**config.mk**
```make
export PLATFORM = ihp-sg13g2
export DESIGN_NAME = gecko_mem_arbiter_flat
export DESIGN_NICKNAME = d
export VERILOG_FILES = /design/src/rtl/gecko_mem_arbiter_pkg.sv /design/src/rtl/std_mem_intf.sv /design/src/rtl/gecko_mem_tag_fifo.sv /design/src/rtl/gecko_mem_arbiter.sv /design/src/flat_wrapper.sv
export SDC_FILE = /design/constraint.sdc
export NUM_CORES = 1
export LEC_CHECK = 0
export ABC_CLOCK_PERIOD_IN_PS = 1500
export BUFFER_PORTS_ARGS = -buffer_cell sg13g2_buf_2
export CORE_UTILIZATION = 27
export CTS_CLUSTER_SIZE = 8
export DETAILED_ROUTE_END_ITERATION = 6
export GPL_TIMING_DRIVEN = 0
export PLACE_DENSITY = 0.79
export SLEW_MARGIN = 20
export SYNTH_ARGS = -nofsm -noshare
export SYNTH_HDL_FRONTEND = slang
export SYNTH_SLANG_ARGS = --single-unit
```
**constraint.sdc**
```tcl
create_clock -name clk -period 1.5 [get_ports clk]
set_clock_uncertainty 0.2 [all_clocks]
set_input_delay 0.3 -clock clk [delete_from_list [all_inputs] [get_ports clk]]
set_output_delay 0.3 -clock clk [all_outputs]
set_load 0.03 [all_outputs]
```
**src/rtl/gecko_mem_arbiter_pkg.sv**
```systemverilog
// Shared types for the gecko memory arbiter: request source tag and
// default in-flight depth.
package gecko_mem_arbiter_pkg;

    typedef enum logic {
        INST = 1'b0,
        DATA = 1'b1
    } gecko_mem_source_t;

    localparam int GECKO_MEM_MAX_OUTSTANDING = 4;

    function automatic int gecko_ptr_width(input int depth);
        return (depth > 1) ? $clog2(depth) : 1;
    endfunction

endpackage

```
**src/rtl/std_mem_intf.sv**
```systemverilog
// Generic valid/ready memory channel used for requests and results.
// The "in" side consumes a channel, the "out" side produces it.
interface std_mem_intf #(
    parameter int ADDR_WIDTH = 32,
    parameter int DATA_WIDTH = 32
);
    logic                  valid;
    logic                  ready;
    logic                  write_enable;
    logic                  read_enable;
    logic [ADDR_WIDTH-1:0] addr;
    logic [DATA_WIDTH-1:0] data;

    modport in (
        input  valid, write_enable, read_enable, addr, data,
        output ready
    );

    modport out (
        output valid, write_enable, read_enable, addr, data,
        input  ready
    );
endinterface

```
**src/rtl/gecko_mem_tag_fifo.sv**
```systemverilog
// In-order FIFO of request source tags; count is kept separately so
// full/empty stay unambiguous for any depth.
import gecko_mem_arbiter_pkg::*;

module gecko_mem_tag_fifo #(
    parameter int  DEPTH = GECKO_MEM_MAX_OUTSTANDING,
    localparam int PW    = gecko_ptr_width(DEPTH),
    localparam int CW    = $clog2(DEPTH + 1)
) (
    input  logic              clk,
    input  logic              rst,
    input  logic              push,
    input  gecko_mem_source_t push_tag,
    input  logic              pop,
    output gecko_mem_source_t head_tag,
    output logic              full,
    output logic              empty,
    output logic [CW-1:0]     count
);
    gecko_mem_source_t tags [DEPTH];
    logic [PW-1:0]     wr_ptr;
    logic [PW-1:0]     rd_ptr;
    logic [CW-1:0]     cnt;
    logic              do_push;
    logic              do_pop;

    function automatic logic [PW-1:0] next_ptr(input logic [PW-1:0] p);
        return (p == PW'(DEPTH - 1)) ? '0 : p + 1'b1;
    endfunction

    assign full     = (cnt == CW'(DEPTH));
    assign empty    = (cnt == '0);
    assign count    = cnt;
    assign head_tag = tags[rd_ptr];
    assign do_push  = push && !full;
    assign do_pop   = pop && !empty;

    always_ff @(posedge clk) begin
        if (do_push) begin
            tags[wr_ptr] <= push_tag;
        end
    end

    always_ff @(posedge clk or posedge rst) begin
        if (rst) begin
            wr_ptr <= '0;
            rd_ptr <= '0;
            cnt    <= '0;
        end else begin
            if (do_push) begin
                wr_ptr <= next_ptr(wr_ptr);
            end
            if (do_pop) begin
                rd_ptr <= next_ptr(rd_ptr);
            end
            unique case ({do_push, do_pop})
                2'b10:   cnt <= cnt + 1'b1;
                2'b01:   cnt <= cnt - 1'b1;
                default: cnt <= cnt;
            endcase
        end
    end

endmodule

```
**src/rtl/gecko_mem_arbiter.sv**
```systemverilog
// Round-robin share of one memory port between fetch and data ports;
// results are steered back in order by the source-tag FIFO.
import gecko_mem_arbiter_pkg::*;

module gecko_mem_arbiter #(
    parameter int  ADDR_WIDTH      = 32,
    parameter int  DATA_WIDTH      = 32,
    parameter int  MAX_OUTSTANDING = GECKO_MEM_MAX_OUTSTANDING,
    localparam int CW              = $clog2(MAX_OUTSTANDING + 1)
) (
    input  logic          clk,
    input  logic          rst,
    std_mem_intf.in       inst_request,
    std_mem_intf.out      inst_result,
    std_mem_intf.in       data_request,
    std_mem_intf.out      data_result,
    std_mem_intf.out      mem_request,
    std_mem_intf.in       mem_result,
    output logic [CW-1:0] outstanding,
    output logic          spurious_flag
);
    gecko_mem_source_t     last_grant;
    gecko_mem_source_t     lock_src;
    gecko_mem_source_t     arb_src;
    gecko_mem_source_t     sel;
    gecko_mem_source_t     owner;
    logic                  lock_q;
    logic                  sel_valid;
    logic                  req_fire;
    logic                  res_live;
    logic                  res_fire;
    logic                  fifo_full;
    logic                  fifo_empty;
    logic [ADDR_WIDTH-1:0] sel_addr;
    logic [DATA_WIDTH-1:0] sel_data;

    always_comb begin
        arb_src = INST;
        unique case ({inst_request.valid, data_request.valid})
            2'b11:   arb_src = (last_grant == DATA) ? INST : DATA;
            2'b01:   arb_src = DATA;
            default: arb_src = INST;
        endcase
    end

    // A stalled request keeps its source until memory takes it.
    assign sel = lock_q ? lock_src : arb_src;

    always_comb begin
        sel_valid = inst_request.valid;
        sel_addr  = inst_request.addr;
        sel_data  = inst_request.data;
        mem_request.write_enable = inst_request.write_enable;
        mem_request.read_enable  = inst_request.read_enable;
        if (sel == DATA) begin
            sel_valid = data_request.valid;
            sel_addr  = data_request.addr;
            sel_data  = data_request.data;
            mem_request.write_enable = data_request.write_enable;
            mem_request.read_enable  = data_request.read_enable;
        end
    end

    assign mem_request.valid = sel_valid && !fifo_full && !rst;
    assign mem_request.addr  = sel_addr;
    assign mem_request.data  = sel_data;
    assign req_fire          = mem_request.valid && mem_request.ready;

    assign inst_request.ready = req_fire && (sel == INST);
    assign data_request.ready = req_fire && (sel == DATA);

    assign res_live = !fifo_empty && !rst;

    assign inst_result.valid = res_live && (owner == INST) && mem_result.valid;
    assign data_result.valid = res_live && (owner == DATA) && mem_result.valid;
    assign inst_result.data  = mem_result.data;
    assign data_result.data  = mem_result.data;
    assign inst_result.addr  = '0;
    assign data_result.addr  = '0;
    assign inst_result.write_enable = 1'b0;
    assign inst_result.read_enable  = 1'b0;
    assign data_result.write_enable = 1'b0;
    assign data_result.read_enable  = 1'b0;

    assign mem_result.ready = res_live &&
        ((owner == DATA) ? data_result.ready : inst_result.ready);
    assign res_fire = mem_result.valid && mem_result.ready;

    always_ff @(posedge clk or posedge rst) begin
        if (rst) begin
            lock_q        <= 1'b0;
            lock_src      <= DATA;
            last_grant    <= DATA;
            spurious_flag <= 1'b0;
        end else begin
            lock_q <= mem_request.valid && !mem_request.ready;
            if (mem_request.valid) begin
                lock_src <= sel;
            end
            if (req_fire) begin
                last_grant <= sel;
            end
            if (mem_result.valid && fifo_empty) begin
                spurious_flag <= 1'b1;
            end
        end
    end

    gecko_mem_tag_fifo #(
        .DEPTH (MAX_OUTSTANDING)
    ) u_tag_fifo (
        .clk      (clk),
        .rst      (rst),
        .push     (req_fire),
        .push_tag (sel),
        .pop      (res_fire),
        .head_tag (owner),
        .full     (fifo_full),
        .empty    (fifo_empty),
        .count    (outstanding)
    );

endmodule

```
**src/flat_wrapper.sv**
```systemverilog
// flat-port wrapper written by rule: the top's interface ports become plain ports
module gecko_mem_arbiter_flat 
#(
    parameter int  ADDR_WIDTH      = 32,
    parameter int  DATA_WIDTH      = 32,
    parameter int  MAX_OUTSTANDING = GECKO_MEM_MAX_OUTSTANDING,
    localparam int CW              = $clog2(MAX_OUTSTANDING + 1)
)
  (clk, rst, outstanding, spurious_flag, inst_request_valid, inst_request_write_enable, inst_request_read_enable, inst_request_addr, inst_request_data, inst_request_ready, inst_result_valid, inst_result_write_enable, inst_result_read_enable, inst_result_addr, inst_result_data, inst_result_ready, data_request_valid, data_request_write_enable, data_request_read_enable, data_request_addr, data_request_data, data_request_ready, data_result_valid, data_result_write_enable, data_result_read_enable, data_result_addr, data_result_data, data_result_ready, mem_request_valid, mem_request_write_enable, mem_request_read_enable, mem_request_addr, mem_request_data, mem_request_ready, mem_result_valid, mem_result_write_enable, mem_result_read_enable, mem_result_addr, mem_result_data, mem_result_ready);
  std_mem_intf #(.ADDR_WIDTH(ADDR_WIDTH), .DATA_WIDTH(DATA_WIDTH)) inst_request_i ();
  std_mem_intf #(.ADDR_WIDTH(ADDR_WIDTH), .DATA_WIDTH(DATA_WIDTH)) inst_result_i ();
  std_mem_intf #(.ADDR_WIDTH(ADDR_WIDTH), .DATA_WIDTH(DATA_WIDTH)) data_request_i ();
  std_mem_intf #(.ADDR_WIDTH(ADDR_WIDTH), .DATA_WIDTH(DATA_WIDTH)) data_result_i ();
  std_mem_intf #(.ADDR_WIDTH(ADDR_WIDTH), .DATA_WIDTH(DATA_WIDTH)) mem_request_i ();
  std_mem_intf #(.ADDR_WIDTH(ADDR_WIDTH), .DATA_WIDTH(DATA_WIDTH)) mem_result_i ();
  input  logic clk;
  input  logic rst;
  output logic [CW-1:0] outstanding;
  output logic spurious_flag;
  input wire logic [$bits(inst_request_i.valid)-1:0] inst_request_valid;
  input wire logic [$bits(inst_request_i.write_enable)-1:0] inst_request_write_enable;
  input wire logic [$bits(inst_request_i.read_enable)-1:0] inst_request_read_enable;
  input wire logic [$bits(inst_request_i.addr)-1:0] inst_request_addr;
  input wire logic [$bits(inst_request_i.data)-1:0] inst_request_data;
  output wire logic [$bits(inst_request_i.ready)-1:0] inst_request_ready;
  output wire logic [$bits(inst_result_i.valid)-1:0] inst_result_valid;
  output wire logic [$bits(inst_result_i.write_enable)-1:0] inst_result_write_enable;
  output wire logic [$bits(inst_result_i.read_enable)-1:0] inst_result_read_enable;
  output wire logic [$bits(inst_result_i.addr)-1:0] inst_result_addr;
  output wire logic [$bits(inst_result_i.data)-1:0] inst_result_data;
  input wire logic [$bits(inst_result_i.ready)-1:0] inst_result_ready;
  input wire logic [$bits(data_request_i.valid)-1:0] data_request_valid;
  input wire logic [$bits(data_request_i.write_enable)-1:0] data_request_write_enable;
  input wire logic [$bits(data_request_i.read_enable)-1:0] data_request_read_enable;
  input wire logic [$bits(data_request_i.addr)-1:0] data_request_addr;
  input wire logic [$bits(data_request_i.data)-1:0] data_request_data;
  output wire logic [$bits(data_request_i.ready)-1:0] data_request_ready;
  output wire logic [$bits(data_result_i.valid)-1:0] data_result_valid;
  output wire logic [$bits(data_result_i.write_enable)-1:0] data_result_write_enable;
  output wire logic [$bits(data_result_i.read_enable)-1:0] data_result_read_enable;
  output wire logic [$bits(data_result_i.addr)-1:0] data_result_addr;
  output wire logic [$bits(data_result_i.data)-1:0] data_result_data;
  input wire logic [$bits(data_result_i.ready)-1:0] data_result_ready;
  output wire logic [$bits(mem_request_i.valid)-1:0] mem_request_valid;
  output wire logic [$bits(mem_request_i.write_enable)-1:0] mem_request_write_enable;
  output wire logic [$bits(mem_request_i.read_enable)-1:0] mem_request_read_enable;
  output wire logic [$bits(mem_request_i.addr)-1:0] mem_request_addr;
  output wire logic [$bits(mem_request_i.data)-1:0] mem_request_data;
  input wire logic [$bits(mem_request_i.ready)-1:0] mem_request_ready;
  input wire logic [$bits(mem_result_i.valid)-1:0] mem_result_valid;
  input wire logic [$bits(mem_result_i.write_enable)-1:0] mem_result_write_enable;
  input wire logic [$bits(mem_result_i.read_enable)-1:0] mem_result_read_enable;
  input wire logic [$bits(mem_result_i.addr)-1:0] mem_result_addr;
  input wire logic [$bits(mem_result_i.data)-1:0] mem_result_data;
  output wire logic [$bits(mem_result_i.ready)-1:0] mem_result_ready;
  assign inst_request_i.valid = inst_request_valid;
  assign inst_request_i.write_enable = inst_request_write_enable;
  assign inst_request_i.read_enable = inst_request_read_enable;
  assign inst_request_i.addr = inst_request_addr;
  assign inst_request_i.data = inst_request_data;
  assign inst_request_ready = inst_request_i.ready;
  assign inst_result_valid = inst_result_i.valid;
  assign inst_result_write_enable = inst_result_i.write_enable;
  assign inst_result_read_enable = inst_result_i.read_enable;
  assign inst_result_addr = inst_result_i.addr;
  assign inst_result_data = inst_result_i.data;
  assign inst_result_i.ready = inst_result_ready;
  assign data_request_i.valid = data_request_valid;
  assign data_request_i.write_enable = data_request_write_enable;
  assign data_request_i.read_enable = data_request_read_enable;
  assign data_request_i.addr = data_request_addr;
  assign data_request_i.data = data_request_data;
  assign data_request_ready = data_request_i.ready;
  assign data_result_valid = data_result_i.valid;
  assign data_result_write_enable = data_result_i.write_enable;
  assign data_result_read_enable = data_result_i.read_enable;
  assign data_result_addr = data_result_i.addr;
  assign data_result_data = data_result_i.data;
  assign data_result_i.ready = data_result_ready;
  assign mem_request_valid = mem_request_i.valid;
  assign mem_request_write_enable = mem_request_i.write_enable;
  assign mem_request_read_enable = mem_request_i.read_enable;
  assign mem_request_addr = mem_request_i.addr;
  assign mem_request_data = mem_request_i.data;
  assign mem_request_i.ready = mem_request_ready;
  assign mem_result_i.valid = mem_result_valid;
  assign mem_result_i.write_enable = mem_result_write_enable;
  assign mem_result_i.read_enable = mem_result_read_enable;
  assign mem_result_i.addr = mem_result_addr;
  assign mem_result_i.data = mem_result_data;
  assign mem_result_ready = mem_result_i.ready;
  gecko_mem_arbiter #(.ADDR_WIDTH(ADDR_WIDTH), .DATA_WIDTH(DATA_WIDTH), .MAX_OUTSTANDING(MAX_OUTSTANDING)) u_core (.clk(clk), .rst(rst), .inst_request(inst_request_i), .inst_result(inst_result_i), .data_request(data_request_i), .data_result(data_result_i), .mem_request(mem_request_i), .mem_result(mem_result_i), .outstanding(outstanding), .spurious_flag(spurious_flag));
endmodule
```
==> results of run 1 <==
[synthesized netlist by cell type, drive strengths merged]
library cell / count / area (um2)
nand3b: 2 / 25.40
tielo: 1 / 7.258
nand2: 4 / 32.66
dfrbpq: 15 / 734.8
a22oi: 2 / 21.70
nor3: 4 / 36.29
nor2b: 4 / 36.29
xnor2: 7 / 101.6
buf: 141 / 1045
mux2: 71 / 1288
nor2: 5 / 39.92
nand2b: 2 / 18.14
inv: 7 / 38.10
and3: 1 / 12.70
tiehi: 1 / 7.258
nand3: 2 / 18.14
a21oi: 2 / 18.14
a21o: 1 / 12.70
a221oi: 1 / 14.52
mux4: 1 / 38.10
and2: 6 / 54.43
o21ai: 2 / 18.14
[report_power, final]
group	internal (uW)	switching, uW
registers	786	93.0
clock network	124	94.8
logic	1500	1290
total	2410	1480
[how the worst min path moves through the flow]
stage | from | endpoint | cells after the start
CTS | mem_request_ready | u_core.lock_q$_DFF_PP0_ | 2
global placement | u_core.u_tag_fifo.rd_ptr[1]$_DFFE_PP0P_ | u_core.u_tag_fifo.rd_ptr[1]$_DFFE_PP0P_ | 1
global route | mem_request_ready | u_core.lock_q$_DFF_PP0_ | 2
detailed placement | u_core.spurious_flag$_DFFE_PP0P_ | u_core.spurious_flag$_DFFE_PP0P_ | 1
floorplan | u_core.u_tag_fifo.rd_ptr[1]$_DFFE_PP0P_ | u_core.u_tag_fifo.rd_ptr[1]$_DFFE_PP0P_ | 1
finish | mem_request_ready | u_core.lock_q$_DFF_PP0_ | 2
[metrics by stage]
stage               hold WS, ns  std cells  utilization  power [uW]
CTS                     0.05747        659       0.6010        3706
global route            0.05023        669       0.6153        4049
floorplan               0.06775        352            -        2214
global placement        0.07797        631       0.5115        2813
finish                  0.05977        669       0.6153        3889
detailed placement      0.08643        640       0.5165        2883
[routing by layer]
layer / part of all wire / track usage / vias up
Metal5: 0.0021 / 0 / -
Metal3: 0.45 / 0.1696 / 109
Metal2: 0.51 / 0.2742 / 1393
Metal1: - / - / 1515
Metal4: 0.030 / 0 / 8
[cell families after synthesis]
family | Yosys count | share of synthesized area
DFF | 15 | 0.2030
AOI/OAI and AO/OA | 8 | 0.02354
xor gates and xnor gates | 7 | 0.02807
and+or+nand+nor | 30 | 0.07569
muxes | 72 | 0.3664
buffers and inverters | 148 | 0.2993
other | 2 | 0.004010
[registers in the layout, indices dropped and copies added, names as in the netlist]
register and count:
u_core.u_tag_fifo.tags 4, u_core.u_tag_fifo.count 3, u_core.u_tag_fifo.rd_ptr 2, u_core.u_tag_fifo.wr_ptr 2, u_core.last_grant 1, u_core.lock_q 1
u_core.lock_src 1, u_core.spurious_flag 1
[final cells by class]
cell class | instances | area, um2
plain buffers | 141 | 1199
tie cells | 72 | 522.5
inverters | 7 | 38.10
clock buffers | 5 | 72.58
fillers | 667 | 5026
repair buffers | 311 | 3616
multi-input cells | 117 | 1842
flip-flops and latches | 15 | 742.1
clock inverters | 1 | 5.443
[timing repair]
action,CTS,global route
pin swaps,6,7
setup buffers,16,14
resized for setup,126,15
endpoints found under the setup margin,73,77
==> impl_metrics.ini, run 1 <==
[layout]
finalNetCount = 876
antenna-diode-count = 0
layout_common_cells = buf_2, buf_1, tielo
finalInstanceArea_um2 = 8038
drive_above_1_share = 0.4888
layout_commonest_cell = buf_2
area_delta_synth_final_pct = 122.1

[setup_path]
crit_cells = 8
cp-start-kind = flop
slowest_stage = dfrbpq_2
timing_worst_setup_path_type = reg -> out
worstPathCellList = nand2b_1 > o21ai_1 > buf_2 > buf_16 > buf_16 > buf_16 > mux2_1 > buf_8
critPathLaunch = u_core.lock_q$_DFF_PP0_
critical_path.most_common_cell = buf_16
endpoint = mem_request_addr[22]
endpoint_kind = output pin
crit_fanout = 8
r2r_slack_ns = 0.03
cp_slowest_stage_delay_ns = 0.19
r2r-end = u_core.u_tag_fifo.count[2]$_DFFE_PP0P_
r2r_cells = 7
cp_num_buf_inv = 5
crit_required_ns = 1.00
arrival_ns = 1.24
r2r-start = u_core.u_tag_fifo.rd_ptr[0]$_DFFE_PP0P_
cp_top_family = buffers and inverters

[routing]
metal2Wirelength_um = 10650
dr_wl_metal4_um = 625
metal3WireLength_um = 9421
ant_nets = 0
routed_wl_um = 20740
routedWlPerCell_um = 31.01
post_drt_via_cell_ratio = 4.522
drt-initial-drc-count = 251
dr.pass1.iters = 4
drcViolationCount = 0
vias = 3025

[sta]
tightest_slew_ns = 0.2276
rsz0062_at_grt = yes
max_freq_mhz = 574.9
hold_viol_final = 0
setup_viol = 70
report.final.slew_viol_count = 0
fin_ws_ns = -0.2396
period_minus_slack_ns = 1.740
post-route-period-util = 1.160
fin_setup_tns_ns = -13.42
max_slew_margin = 0.9092
drv_fanout = 0

[floorplan]
start_util = 0.2771
std_cell_rows = 30
io_pins = 414
design.die.area_um2 = 22740
die_h_um = 150.8
coreArea_um2 = 13060
dieWidth_um = 150.8
nWellTaps = 0

[global_routing]
grt_max_degree = 9
grt_pass1_vias = 2952
antenna_found_initial = 0
grt_pass1_wl_um = 26120
grt_usage = 0.1080
grt.overflow.total = 0

[power]
p_leak_uw = 0.4029
cellPowerDensity_nw_per_um2 = 483.8
ir_worst_vdd_mv = 6.281

[cts]
clkTransAtPathRegs_ns = 0.03
cts_sinks = 15
clockRootBuffer = buf_4
clock_latency_ns = 0.18
htreeDepth = 2
numCtsBuffers = 5
cts_tree = done
ctsHoldBuffers = 0
clock_path_buffers = 2

[yosys]
ys_types = 26
syn_area_um2 = 3620
yosysSeqAreaShare = 0.2030
avgSynthCellArea_um2 = 12.84
ys_seq_elements = 15
netlist_instances = 282
yosys_warnings = 1

[flow_run]
cap_viol_max_count = 0

[placed_design]
hpwlAfterDp_um = 17050
place_area_um2 = 6748
pre_cts_slack_ns = -0.6540
numPortBuffers = 279
routabilityCongestion = 0.6343

[outcome]
violations = setup timing
status = complete, but fails checks

[worst_hold_path]
hp-class = in -> reg
Power figures use the tool's default switching activity.
==> run 2, diff against run 1 <==
Settings changed: CELL_PAD_IN_SITES_DETAIL_PLACEMENT set to 1, CELL_PAD_IN_SITES_GLOBAL_PLACEMENT set to 1, CORE_UTILIZATION 27 to 16, PLACE_DENSITY 0.79 to unset, PLACE_DENSITY_LB_ADDON set to 0.1, SETUP_SLACK_MARGIN set to 0.5.
==> run 2 against run 1 <==
Against the previous run: final cell count rose by 1.9%; fmax fell by 4.0%; the run still ends with setup timing unresolved; routed wire length rose by 4.6%; worst hold slack improved by 0.019 ns; die area rose by 51%; core utilization fell by 21 points; count of clock-buffer cells in the layout rose by 2; non-clock buffer count rose by 11; first-iteration DRC count fell by 74%; combinational power rose by 16%.
==> impl_metrics.ini, run 2 (synthesis gave the netlist of run 1 again) <==
[setup_path]
timing_worst_setup_path_type = reg -> out
cp-start-kind = flop
endpoint_kind = output pin
arrival_ns = 1.31
crit_fanout = 8
crit_required_ns = 1.00

[sta]
fin_ws_ns = -0.3115
worst_hold_slack_ns = 0.07909
post-route-period-util = 1.208
max_freq_mhz = 552.0
setup_viol = 80
max_slew_margin = 0.9299
drv_fanout = 0
hold_viol_final = 0
report.final.slew_viol_count = 0
rsz0062_at_grt = yes
period_minus_slack_ns = 1.811
tightest_slew_ns = 0.1757

[routing]
ant_nets = 0
drcViolationCount = 0
vias = 2832
drt-initial-drc-count = 66
routedWlPerCell_um = 31.80
dr.pass1.iters = 4
post_drt_via_cell_ratio = 4.152
routed_wl_um = 21690

[global_routing]
grt_max_degree = 9
antenna_found_initial = 0
grt_usage = 0.07618
grt.overflow.total = 0
grt_pass1_vias = 3072
grt_pass1_wl_um = 27860

[cts]
cts_sinks = 15
numCtsBuffers = 5
clockRootBuffer = buf_8
cts_tree = done
htreeDepth = 2
clock_path_buffers = 2
clock_latency_ns = 0.14
clkTransAtPathRegs_ns = 0.02

[outcome]
violations = setup timing
status = complete, but fails checks

[layout]
area_delta_synth_final_pct = 148.0
layout_common_cells = buf_2, buf_1, tielo
largest_reg_flops = 4
finalNetCount = 887
drive_above_1_share = 0.5953
regMostFlops = u_core.u_tag_fifo.tags
final_core_util = 0.4066
layout_commonest_cell = buf_2
antenna-diode-count = 0
finalInstanceArea_um2 = 8978

[power]
p_int_uw = 2965
clkPwrFrac = 0.085
p_comb_frac = 0.713
ir_worst_vdd_mv = 4.066
p_switching_uw = 1560
swShare = 0.3447
cellPowerDensity_nw_per_um2 = 504.1
p_leak_uw = 0.8512
fin_total_pwr_uw = 4525
seq_power_share = 0.202

[placed_design]
hpwlAfterDp_um = 19220
place_area_um2 = 7132
routabilityCongestion = 0.6343
pre_cts_slack_ns = -0.9734
numPortBuffers = 279

[floorplan]
coreArea_um2 = 22080
dieWidth_um = 185.4
nWellTaps = 0
die_h_um = 185.4
start_util = 0.1640
std_cell_rows = 39
design.die.area_um2 = 34380
io_pins = 414

[worst_hold_path]
hp-class = reg -> reg

[flow_run]
cap_viol_max_count = 0
[run 2: changes by cell type in the layout (fill, tap and decap cells not counted), moves of 2 or more]
cell / previous run / this run
buf_16: 11 / 18
inv_2: 0 / 2
mux2_2: 6 / 66
inv_1: 8 / 5
buf_8: 20 / 63
mux2_1: 65 / 5
buf_4: 60 / 24
[run 2: layer usage]
metal   GRT usage  routed length [um]
Metal2     0.1813               11210
Metal3     0.1277               10330
Metal4  0.0007833                 148
Metal5          0                   0
[run 2: area by class of cell]
| class | instances | area (um2) |
|---|---|---|
| Fill cell | 1644 | 13100 |
| Timing Repair Buffer | 322 | 4233 |
| Sequential cell | 15 | 742.1 |
| Clock inverter | 1 | 5.443 |
| Inverter | 7 | 54.43 |
| Multi-Input combinational cell | 117 | 1965 |
| Buffer | 141 | 1323 |
| Clock buffer | 7 | 132.5 |
| Tie cell | 72 | 522.5 |
[run 2: final timing paths]
check	startpoint	end	slack, ns	depth (start not counted)
worst max-delay path	u_core.lock_q$_DFF_PP0_	mem_request_addr[11]	-0.31	9
worst min-delay path	u_core.spurious_flag$_DFFE_PP0P_	u_core.spurious_flag$_DFFE_PP0P_	0.08	1
worst max register to register	u_core.lock_q$_DFF_PP0_	u_core.u_tag_fifo.count[1]$_DFFE_PP0P_	-0.28	15
worst min register to register	u_core.spurious_flag$_DFFE_PP0P_	u_core.spurious_flag$_DFFE_PP0P_	0.08	1
max in group asynchronous	rst	u_core.u_tag_fifo.count[0]$_DFFE_PP0P_	0.60	3
min in group asynchronous	rst	u_core.u_tag_fifo.rd_ptr[0]$_DFFE_PP0P_	0.29	2
[run 2: critical path: stages (launching register included)]
cell	delay (ns)
dfrbpq_1	0.17
nand2b_2	0.10
buf_2	0.08
o21ai_1	0.16
buf_8	0.13
buf_16	0.09
buf_16	0.08
buf_16	0.07
mux2_2	0.19
buf_8	0.09
[run 2: through the flow]
stage,std cells,setup TNS (ns)
floorplan,352,0
global placement,631,-12.37
detailed placement,640,-56.28
CTS,675,-12.52
global route,682,-27.56
finish,682,-21.37
[run 2: what timing repair did]
action | in CTS | in global routing
hold buffers | 0 | 0
endpoints found under the setup margin | 95 | 89
endpoints found under the hold margin | 0 | 0
pin swaps | 6 | 4
setup buffers | 27 | 7
resized for setup | 157 | 30
[run 2: power groups by stage]
stage	combinational, uW	sequential, uW	clock (uW)
after floorplan	1560	910	0
after global placement	2220	899	0
final	3230	914	383
after detailed placement	2280	902	0
after CTS	3030	905	388
after global routing	3380	931	411
==> run 3, diff against run 2 <==
Settings changed: MAX_ROUTING_LAYER set to Metal4.
==> run 3 against run 2 <==
Against the previous run: the flow still finishes with violations (setup timing); first-iteration DRC count grew 27%; fmax is essentially flat; non-clock buffer count is the same; core utilization is the same; final area is the same; routed wire length is essentially flat; sequential share of layout area is the same; die area is the same; critical path type unchanged.
==> impl_metrics.ini, run 3 (synthesis gave the netlist of run 1 again) <==
[sta]
setup_viol = 80
fin_ws_ns = -0.3122
period_minus_slack_ns = 1.812
max_freq_mhz = 551.8
max_slew_margin = 0.9306
rsz0062_at_grt = yes
post-route-period-util = 1.208
hold_viol_final = 0
tightest_slew_ns = 0.1741
report.final.slew_viol_count = 0
worst_hold_slack_ns = 0.07909
drv_fanout = 0

[setup_path]
timing_worst_setup_path_type = reg -> out
r2r-start = u_core.lock_q$_DFF_PP0_
crit_cells = 9
critical_path.most_common_cell = buf_16
arrival_ns = 1.31
crit_fanout = 8
endpoint_kind = output pin
endpoint = mem_request_addr[11]
cp_top_family = buffers and inverters
r2r_slack_ns = -0.28
critPathLaunch = u_core.lock_q$_DFF_PP0_
worstPathCellList = nand2b_2 > buf_2 > o21ai_1 > buf_8 > buf_16 > buf_16 > buf_16 > mux2_2 > buf_8
r2r_cells = 15
cp_slowest_stage_delay_ns = 0.19
cp-start-kind = flop
r2r-end = u_core.u_tag_fifo.count[1]$_DFFE_PP0P_
cp_num_buf_inv = 6
crit_required_ns = 1.00
slowest_stage = mux2_2

[routing]
drt-initial-drc-count = 84
routed_wl_um = 21670
routedWlPerCell_um = 31.78
dr.pass1.iters = 4
drcViolationCount = 0
ant_nets = 0
vias = 2838
post_drt_via_cell_ratio = 4.161

[cts]
clkTransAtPathRegs_ns = 0.02
clockRootBuffer = buf_8
ctsHoldBuffers = 0
numCtsBuffers = 5
htreeDepth = 2
cts_tree = done
clock_latency_ns = 0.14
clock_path_buffers = 2
cts_sinks = 15

[global_routing]
antenna_found_initial = 0
grt.overflow.total = 0
grt_pass1_wl_um = 27920
grt_pass1_vias = 3093
grt_max_degree = 9
grt_usage = 0.1054

[outcome]
violations = setup timing
status = complete, but fails checks

[flow_run]
cap_viol_max_count = 0

[floorplan]
nWellTaps = 0
start_util = 0.1640
io_pins = 414
design.die.area_um2 = 34380
coreArea_um2 = 22080
die_h_um = 185.4
dieWidth_um = 185.4
std_cell_rows = 39

[power]
ir_worst_vdd_mv = 4.050
p_leak_uw = 0.8509
cellPowerDensity_nw_per_um2 = 503.6

[worst_hold_path]
hp-class = reg -> reg

[layout]
drive_above_1_share = 0.5953
regMostFlops = u_core.u_tag_fifo.tags
layout_commonest_cell = buf_2
finalInstanceArea_um2 = 8978
antenna-diode-count = 0
largest_reg_flops = 4
area_delta_synth_final_pct = 148.0
finalNetCount = 887
n_fill_cell = 1646
layout_common_cells = buf_2, buf_1, tielo

[placed_design]
place_area_um2 = 7132
routabilityCongestion = 0.8019
numPortBuffers = 279
hpwlAfterDp_um = 19220
run 3: cell counts in the layout (fill, tap and decap cells not counted):
Identical to the previous run, type by type.
run 3: how the worst min path moves through the flow:
stage                                            start                                      end  slack [ns]  depth (start not counted)
3_3_place_gp          u_core.spurious_flag$_DFFE_PP0P_         u_core.spurious_flag$_DFFE_PP0P_        0.07                          1
3_5_place_dp          u_core.spurious_flag$_DFFE_PP0P_         u_core.spurious_flag$_DFFE_PP0P_        0.08                          1
6_report              u_core.spurious_flag$_DFFE_PP0P_         u_core.spurious_flag$_DFFE_PP0P_        0.08                          1
5_1_grt               u_core.spurious_flag$_DFFE_PP0P_         u_core.spurious_flag$_DFFE_PP0P_        0.09                          1
4_1_cts               u_core.spurious_flag$_DFFE_PP0P_         u_core.spurious_flag$_DFFE_PP0P_        0.09                          1
2_1_floorplan  u_core.u_tag_fifo.rd_ptr[1]$_DFFE_PP0P_  u_core.u_tag_fifo.rd_ptr[1]$_DFFE_PP0P_        0.07                          1
run 3: worst reg2reg max path: stages (launching register included):
cell and delay, ns:
dfrbpq_1 0.18, nand2b_2 0.09, buf_1 0.07, buf_2 0.07
buf_2 0.07, buf_2 0.07, buf_2 0.07, buf_2 0.07
nand3b_1 0.12, buf_1 0.10, buf_1 0.07, and3_1 0.08
buf_8 0.09, and2_1 0.09, a22oi_1 0.10, xnor2_1 0.11
run 3: cell type report:
class                   instances  area, um2  share of cell area
plain buffers                 141       1323              0.1473
clock buffers                   7      132.5             0.01475
clock inverters                 1      5.443           0.0006063
inverters                       7      54.43            0.006063
multi-input cells             117       1965              0.2189
flip-flops and latches         15      742.1             0.08266
tie cells                      72      522.5             0.05821
repair buffers                322       4233              0.4715
run 3: stage by stage:
step / total power, uW / cells / TNS [ns] / setup slack, ns / util
finish: 4522 / 682 / -21.39 / -0.3122 / 0.4066
global route: 4721 / 682 / -27.57 / -0.3975 / 0.4066
CTS: 4318 / 675 / -12.52 / -0.2050 / 0.3924
detailed placement: 3183 / 640 / -56.28 / -0.9734 / 0.3231
global placement: 3116 / 631 / -12.37 / -0.2087 / 0.3201
floorplan: 2469 / 352 / 0 / 0.05164 / -
run 3: power breakdown:
part	total (uW)	internal [uW]	switching, uW
registers	913	791	122
logic	3230	1910	1310
clock network	383	262	120
total	4520	2960	1560
run 3: per-layer routing:
layer	global-route usage	routed length, um	vias up
Metal1	-	-	1538
Metal4	0.0007833	141	0
Metal5	-	0	-
Metal2	0.1815	11230	1266
Metal3	0.1276	10310	34
run 3: repair_timing:
| action | CTS | global route |
|---|---|---|
| setup buffers | 27 | 7 |
| gates resized for setup | 157 | 30 |
| pin swaps | 6 | 4 |
| setup endpoints to repair | 95 | 89 |
